`src/rtl/hazard_pkg.sv`:
```
// Shared definitions for the pipeline hazard controller: forwarding mux
// selects, MDU FSM state codes and the register-match helper.
package hazard_pkg;

  localparam logic [1:0] FWD_RF  = 2'b00;
  localparam logic [1:0] FWD_MEM = 2'b10;
  localparam logic [1:0] FWD_WB  = 2'b01;

  localparam logic ST_IDLE = 1'b0;
  localparam logic ST_BUSY = 1'b1;

  // $0 is hard-wired to zero, so it never creates a dependency.
  function automatic logic reg_match(input logic [4:0] a, input logic [4:0] b);
    return (a != 5'd0) && (a == b);
  endfunction

endpackage

```
`src/rtl/hazard_mdu_fsm.sv`:
```
// Tracks how long a multi-cycle multiply/divide keeps the EX stage occupied.
// The op's last EX cycle happens back in IDLE, so BUSY spans MDU_LAT-1 cycles.
module hazard_mdu_fsm
  import hazard_pkg::*;
#(
  parameter int MDU_LAT = 4
) (
  input  logic CLK,
  input  logic reset,
  input  logic mdu_start,
  output logic mdu_busy
);

  logic       state;
  logic [3:0] cnt;

  // State and down-counter; a start seen while already busy is ignored.
  always_ff @(posedge CLK or negedge reset) begin
    if (!reset) begin
      state <= ST_IDLE;
      cnt   <= 4'd0;
    end else if (state == ST_IDLE) begin
      if (mdu_start) begin
        state <= ST_BUSY;
        cnt   <= 4'(MDU_LAT - 2);
      end
    end else begin
      if (cnt == 4'd0) begin
        state <= ST_IDLE;
      end else begin
        cnt <= cnt - 4'd1;
      end
    end
  end

  assign mdu_busy = (state == ST_BUSY);

endmodule

```
`src/rtl/hazard_scheduler.sv`:
```
// Hazard controller for the 5-stage MIPS core: decode/EX forwarding,
// load-use and branch stalls, flushes, and MDU occupancy of EX.
// Optional feature: define HAZ_STALL_CNT_EN to get a saturating count of
// decode stall cycles on StallCnt; otherwise StallCnt is tied to zero.
module hazard_scheduler
  import hazard_pkg::*;
#(
  parameter int MDU_LAT = 4,
  parameter int CNT_W   = 32
) (
  input  logic             CLK,
  input  logic             reset,
  input  logic [4:0]       rsD,
  input  logic [4:0]       rtD,
  input  logic [4:0]       rsE,
  input  logic [4:0]       rtE,
  input  logic [4:0]       WriteRegE,
  input  logic [4:0]       WriteRegM,
  input  logic [4:0]       WriteRegW,
  input  logic             RegWriteE,
  input  logic             RegWriteM,
  input  logic             RegWriteW,
  input  logic             MemToRegE,
  input  logic             MemToRegM,
  input  logic             BranchD,
  input  logic             PCsrcD,
  input  logic             MduStartE,
  output logic             StallF,
  output logic             StallD,
  output logic             StallE,
  output logic             FlushD,
  output logic             FlushE,
  output logic             FlushM,
  output logic             ForwardAD,
  output logic             ForwardBD,
  output logic [1:0]       ForwardAE,
  output logic [1:0]       ForwardBE,
  output logic             MduBusy,
  output logic [CNT_W-1:0] StallCnt
);

  logic lw_stall;
  logic br_stall;
  logic hz_stall;

  hazard_mdu_fsm #(.MDU_LAT(MDU_LAT)) u_mdu_fsm (
    .CLK       (CLK),
    .reset     (reset),
    .mdu_start (MduStartE),
    .mdu_busy  (MduBusy)
  );

  // EX operand forwarding: the younger result in MEM wins over WB.
  always_comb begin
    ForwardAE = FWD_RF;
    ForwardBE = FWD_RF;
    if (RegWriteM && reg_match(WriteRegM, rsE))      ForwardAE = FWD_MEM;
    else if (RegWriteW && reg_match(WriteRegW, rsE)) ForwardAE = FWD_WB;
    if (RegWriteM && reg_match(WriteRegM, rtE))      ForwardBE = FWD_MEM;
    else if (RegWriteW && reg_match(WriteRegW, rtE)) ForwardBE = FWD_WB;
  end

  // Branch compare in decode can only take an ALU result from MEM, not load data.
  assign ForwardAD = RegWriteM && reg_match(WriteRegM, rsD) && !MemToRegM;
  assign ForwardBD = RegWriteM && reg_match(WriteRegM, rtD) && !MemToRegM;

  assign lw_stall = MemToRegE && (reg_match(rtE, rsD) || reg_match(rtE, rtD));
  assign br_stall = BranchD &&
                    ((RegWriteE && (reg_match(WriteRegE, rsD) || reg_match(WriteRegE, rtD))) ||
                     (MemToRegM && (reg_match(WriteRegM, rsD) || reg_match(WriteRegM, rtD))));
  assign hz_stall = lw_stall || br_stall;

  // An MDU op in EX freezes the front of the pipe and bubbles MEM,
  // overriding any decode-stage hazard or taken branch.
  always_comb begin
    StallF = hz_stall;
    StallD = hz_stall;
    StallE = 1'b0;
    FlushE = hz_stall;
    FlushM = 1'b0;
    FlushD = PCsrcD && !hz_stall;
    if (MduBusy) begin
      StallF = 1'b1;
      StallD = 1'b1;
      StallE = 1'b1;
      FlushE = 1'b0;
      FlushM = 1'b1;
      FlushD = 1'b0;
    end
  end

`ifdef HAZ_STALL_CNT_EN
  logic [CNT_W-1:0] stall_cnt;

  // Saturating count of cycles in which decode was held.
  always_ff @(posedge CLK or negedge reset) begin
    if (!reset) begin
      stall_cnt <= '0;
    end else if (StallD && (stall_cnt != '1)) begin
      stall_cnt <= stall_cnt + 1'b1;
    end
  end

  assign StallCnt = stall_cnt;
`else
  assign StallCnt = '0;
`endif

endmodule

```
`config.mk`:
```
export PLATFORM = ihp-sg13g2
export DESIGN_NAME = hazard_scheduler
export DESIGN_NICKNAME = d
export VERILOG_FILES = /design/src/rtl/hazard_pkg.sv /design/src/rtl/hazard_mdu_fsm.sv /design/src/rtl/hazard_scheduler.sv
export SDC_FILE = /design/constraint.sdc
export NUM_CORES = 1
export LEC_CHECK = 0
export BUFFER_PORTS_ARGS = -buffer_cell sg13g2_buf_1
export CORE_MARGIN = 17
export CORE_UTILIZATION = 47
export DETAILED_ROUTE_END_ITERATION = 10
export PLACE_DENSITY = 0.95
export REMOVE_ABC_BUFFERS = 1
export SYNTH_ARGS = -nofsm -noshare
export SYNTH_HDL_FRONTEND = slang
export SYNTH_HIERARCHICAL = 1
export SYNTH_SLANG_ARGS = --single-unit
```
`constraint.sdc`:
```
create_clock -name CLK -period 3.1 [get_ports CLK]
set_clock_uncertainty 0.1 [all_clocks]
set_input_delay 0.62 -clock CLK [delete_from_list [all_inputs] [get_ports CLK]]
set_output_delay 0.62 -clock CLK [all_outputs]
set_load 0.005 [all_outputs]
```
==> results of run 1 <==
==> flip-flops by register name (all words and copies together), names as in the netlist <==
name                count
u_mdu_fsm/cnt           4
u_mdu_fsm/mdu_busy      1
==> synth_stat cells (5+ instances only) <==
cell type	count
or4_1	5
nor3_1	8
o21ai_1	6
nand3_1	5
xor2_1	44
a22oi_1	5
buf_1	35
xnor2_1	6
nor2_1	12
dfrbpq_1	5
nor4_1	6
==> routing by layer <==
metal,track usage [%],vias up,wire (µm)
Metal1,-,597,-
Metal2,19.6,506,2540
Metal3,11.7,31,2430
Metal4,0,0,193
Metal5,0,-,0
==> layout by cell type (no fill, tap or decap), types with 3 or more instances in the layout <==
cell	Yosys	layout
xor2_1	44	44
xnor2_1	6	6
nand2b_1	3	3
nor2_1	12	12
a22oi_1	5	5
or4_1	5	5
nand3_1	5	5
tielo	1	32
buf_1	35	59
dfrbpq_1	5	5
nor4_1	6	6
nor3_1	8	8
inv_1	3	4
buf_2	0	3
o21ai_1	6	6
==> cell type report <==
cell class / count / area, µm²
inverter: 3 / 16.3
timing repair buffer: 59 / 428
fill: 234 / 1480
clock buffer: 3 / 27.2
multi-input combinational: 116 / 1400
clock inverter: 1 / 5.44
tie: 32 / 232
sequential: 5 / 245
==> worst reg2reg max path: stages, from the launching register on <==
cell	delay, ps
dfrbpq_1	220
buf_1	150
nor2b_2	160
nor2b_1	110
a21o_1	70
==> power groups by stage <==
stage	Combinational (mW)	Sequential, mW	Clock [mW]
5_1_grt	0.181	0.126	0.0431
3_5_place_dp	0.157	0.125	0
3_3_place_gp	0.153	0.124	0
6_report	0.162	0.125	0.0382
2_1_floorplan	0.0853	0.129	0
4_1_cts	0.160	0.125	0.0386
==> per-stage QoR <==
step | power [mW] | util, % | setup WS [ps] | instances
6_report | 0.325 | 61.4 | 875 | 219
4_1_cts | 0.323 | 61.4 | 882 | 219
3_3_place_gp | 0.277 | 60.5 | 910 | 215
2_1_floorplan | 0.214 | - | 1190 | 156
3_5_place_dp | 0.282 | 60.5 | 883 | 215
5_1_grt | 0.351 | 61.4 | 740 | 219
==> worst max-delay path by stage <==
stage            startpoint     end  slack [ps]  cells past startpoint
5_1_grt        WriteRegM[2]  StallD         740                      7
3_3_place_gp         rtE[3]  StallF         910                      6
2_1_floorplan        rtE[0]  StallD        1190                      4
6_report             rtE[2]  StallD         870                      7
4_1_cts              rtE[2]  StallD         880                      7
3_5_place_dp         rtE[2]  StallD         880                      7
==> kinds of logic after synthesis <==
family	count (synthesis)	share of synthesized area [%]
AO/OA/AOI/OAI	14	7.27
AND/OR/NAND/NOR	52	27.7
buffers and inverters	38	14.1
XOR/XNOR	50	37.8
other	1	0.378
flip-flops	5	12.8
==> results.txt, run 1 <==
Outcome -> completed
CP dominant cell by count -> buf_1
Min-delay worst type -> reg2reg
Cts repair resizes -> 0
Worst Hold End -> u_mdu_fsm/cnt[3]
Worst path required time -> 2380 ps
Final Cycle Share -> 71.8%
DR WL/cell -> 23.6 µm
Combinational power share -> 49.8%
Proportion of power drawn by the clock network -> 11.8%
Psw -> 118 µW
Post-synth top flop -> dfrbpq_1
Longest Clk Path Bufs -> 2
Worst-case reg-to-reg path depth -> 4
Worst setup path category -> in2out
Final Instance Area -> 0.00235 mm²
CTS Buf Count -> 3
Vias per inst -> 5.18
Buffers added on ports -> 57
Routed via count -> 1,134
RSZ-0062 raised after global routing -> no
Area contributors post-synth -> xor2_1, buf_1, dfrbpq_1, nor2_1, xnor2_1
Gr ovfl total -> 0
Slew HR -> 92.3%
GRT Util Overall -> 7.57%
Syn_area_per_cell -> 12.0 µm²
Pint -> 206 µW
Placed wire-length estimate -> 4580 µm
Hold slack -> 221 ps
Initial antenna violation count -> 0
Largest net degree at the start of global routing -> 7
Synth unique cells -> 25
Starting DRT DRC Count -> 133
Sequential share of power -> 38.4%
Placer congestion estimate -> 0.578
CTS tree -> built
Critical Path Start Type -> input port
Reg2reg start -> u_mdu_fsm/mdu_busy
Final setup TNS -> 0 ps
H-tree depth -> 1
Vias in the first global route -> 1,170
Die H -> 97.9 µm
Max incr delay on CP -> 220 ps
Hold_buf cts -> 0
Starting Density -> 50.1%
DRT Wirelength -> 5160 µm
Max_cap viols -> 0
Flop2flop setup slack -> 2170 ps
Net Sw Frac -> 36.4%
Worst path bufs/invs -> 2
Leakage -> 96.5 nW
Hold Startpoint -> u_mdu_fsm/cnt[3]
Critical R2R Capture -> u_mdu_fsm/cnt[0]
Worst-Margin Slew -> 193 ps
Clk sinks -> 5
Endpoints failing hold -> 0
Synthesized cell area -> 0.00192 mm²
VDD IR max -> 0.551 mV
Share of cells above drive strength 1 -> 3.20%
First-pass GRT wire length -> 7850 µm
Yosys warns -> 4
Die W -> 97.9 µm
Post-synthesis instance total -> 160
Ant diodes -> 0
Crit-path cells -> buf_1, xor2_1, nor3_1, a22oi_1, nor2_1, or4_1, buf_1
Row count -> 16
Placed cell areas -> 0.00232 mm²
Seq/Total Area, Yosys -> 12.8%
Count of pins over their slew limit -> 0
Clock transition at the registers of the reported paths -> 50 ps
Post-CTS Setup Inserts -> 0
Max Clk Rate -> 449 MHz
CP Capture Type -> primary output
Pwr Density -> 138 mW/mm²
Final Setup Violations -> 0
Pre-antenna DRT Iters -> 4
CTS root buf -> buf_2
Core Area -> 0.00383 mm²
Worst skew pair latency -> 150 ps
Synthesis-to-finish area growth -> 22.5%
Synth top area share -> 33.3%
Die area -> 0.00959 mm²
DRC violations left -> 0
Hold Crit Depth -> 2
CP delay by family, top -> simple AND/OR/NAND/NOR gates
Register bit total from synthesis -> 5
Final nets -> 265
Min cycle time layout -> 2230 ps
N_taps -> 0
Dominant cell type by area after synthesis -> xor2_1
Max-fanout violation count -> 0
Arrival @ worst endpoint -> 1510 ps
IO Pins -> 90
Cell with the largest stage delay on the worst path -> or4_1
Crit Path Max Fanout -> 5
Post-DRT Antenna Nets -> 0
(Power assumes the default switching activity.)
==> inputs of run 2 (changes only) <==
- CORE_UTILIZATION: 47 -> 40
- PLACE_DENSITY: 0.95 -> 0.88
- clock period: 3.1 -> 1.9 ns (I/O delays scaled with it)
==> run 2 against run 1 <==
- routed wire length increased by 0.23%
- power rose by 62%
- non-clock buffer count unchanged
- worst setup slack got worse by 710 ps
- register-to-register slack got worse by 1200 ps
- clock power is 59% higher
- via count fell by 2.6%
- flip-flop and latch count stayed put
- global-route usage is 0.95 points lower
- critical path depth did not move
- utilization shrank 8.1 points
- hold slack improved by 0.55 ps
==> results.txt, run 2 (synthesized netlist as in run 1, its figures left out) <==
Ant diodes -> 0
Area of the multi-input gates -> 0.00140 mm²
Leakage -> 133 nW
Outcome -> completed
Metal2 Wirelength -> 2770 µm
Worst-Margin Slew -> 240 ps
GRT Util Overall -> 6.62%
Critical Path Start Type -> input port
Worst skew pair latency -> 140 ps
Cts repair resizes -> 0
Final setup TNS -> 0 ps
Final Cycle Share -> 91.4%
Clock transition at the registers of the reported paths -> 40 ps
Final Setup Violations -> 0
Fillers -> 278
Metal4 wire len -> 68 µm
Most common cell after layout, fill and taps aside -> buf_1
CTS tree -> built
Endpoints failing hold -> 0
IO Pins -> 90
Hold Crit Depth -> 2
Crit Path Max Fanout -> 5
Pwr Density -> 224 mW/mm²
Pre-antenna DRT Iters -> 4
Hold_buf cts -> 0
H-tree depth -> 1
RSZ-0062 raised after global routing -> no
Min-delay worst type -> reg2reg
Count of pins over their slew limit -> 0
Slew HR -> 90.4%
Min cycle time layout -> 1740 ps
Core Area -> 0.00441 mm²
DR WL/cell -> 23.6 µm
Die area -> 0.0107 mm²
Most flops, register -> u_mdu_fsm/cnt
Post-DRT Antenna Nets -> 0
Final nets -> 265
Synthesis-to-finish area growth -> 22.5%
Share of cells above drive strength 1 -> 3.20%
Max_cap viols -> 0
Die W -> 103 µm
Starting Density -> 43.5%
Worst-case reg-to-reg path depth -> 4
First-pass GRT wire length -> 7930 µm
Longest Clk Path Bufs -> 2
Die H -> 103 µm
Initial antenna violation count -> 0
DRT Wirelength -> 5170 µm
Largest net degree at the start of global routing -> 7
Register area -> 245 µm²
Routed wl Metal3 -> 2340 µm
Total power -> 526 µW
Vias per inst -> 5.05
N_taps -> 0
Vias in the first global route -> 1,179
Clk sinks -> 5
Max FFs per register -> 4
Buffers added on ports -> 57
Placer congestion estimate -> 0.585
Worst setup path category -> in2out
Post-CTS Setup Inserts -> 0
CTS root buf -> buf_2
Hold slack -> 221 ps
Routed via count -> 1,105
CP Capture Type -> primary output
DRC violations left -> 0
Max Clk Rate -> 576 MHz
Row count -> 17
Final core utilization -> 53.3%
CTS Buf Count -> 3
Arrival @ worst endpoint -> 1260 ps
Post-route insts no fill -> 219
Starting DRT DRC Count -> 76
Placed Cells -> 215
Gr ovfl total -> 0
Placed wire-length estimate -> 4650 µm
Worst path required time -> 1420 ps
VDD IR max -> 0.788 mV
Max-fanout violation count -> 0
Most frequent cells in the layout -> buf_1, xor2_1, tielo
[run 2: cell counts in the layout (fill, tap and decap cells not counted)]
Identical to the previous run, type by type.
[run 2: final timing paths]
path,from,end,slack [ps]
worst max-delay path,WriteRegM[3],ForwardAE[0],160
worst min-delay path,u_mdu_fsm/cnt[3],u_mdu_fsm/cnt[3],220
worst max register to register,u_mdu_fsm/mdu_busy,u_mdu_fsm/cnt[0],1000
worst min register to register,u_mdu_fsm/cnt[3],u_mdu_fsm/cnt[3],220
max in group asynchronous,reset,u_mdu_fsm/cnt[2],1270
min in group asynchronous,reset,u_mdu_fsm/cnt[1],400
[run 2: through the flow]
stage | instance area [µm²] | worst slack (ps)
2_1_floorplan | 1890 | 466
3_3_place_gp | 2320 | 198
3_5_place_dp | 2320 | 178
4_1_cts | 2350 | 173
5_1_grt | 2350 | 54.1
6_report | 2350 | 164
[run 2: layout make-up]
type	count	share of cell area, %
Multi-Input combinational cell	116	59.4
Timing Repair Buffer	59	18.2
Clock buffer	3	1.16
Tie cell	32	9.88
Inverter	3	0.694
Clock inverter	1	0.231
Sequential cell	5	10.4
[run 2: report_power, final]
group | switching, mW | internal, mW
Combinational | 0.141 | 0.124
Clock | 0.0279 | 0.0326
Sequential | 0.0210 | 0.181
[run 2: worst max-delay path, stage by stage]
cell	delay [ps]
buf_1	150
nor4_2	80
nand2b_1	80
nand2_1	100
nor4_1	260
nor4_1	110
buf_1	100
[run 2: metal layers]
layer | track usage, % | part of all wire [%] | up-vias
Metal1 | - | - | 597
Metal2 | 17.2 | 54 | 487
Metal3 | 10.2 | 45 | 21
Metal4 | 0 | 1.3 | 0
Metal5 | 0 | 0 | -
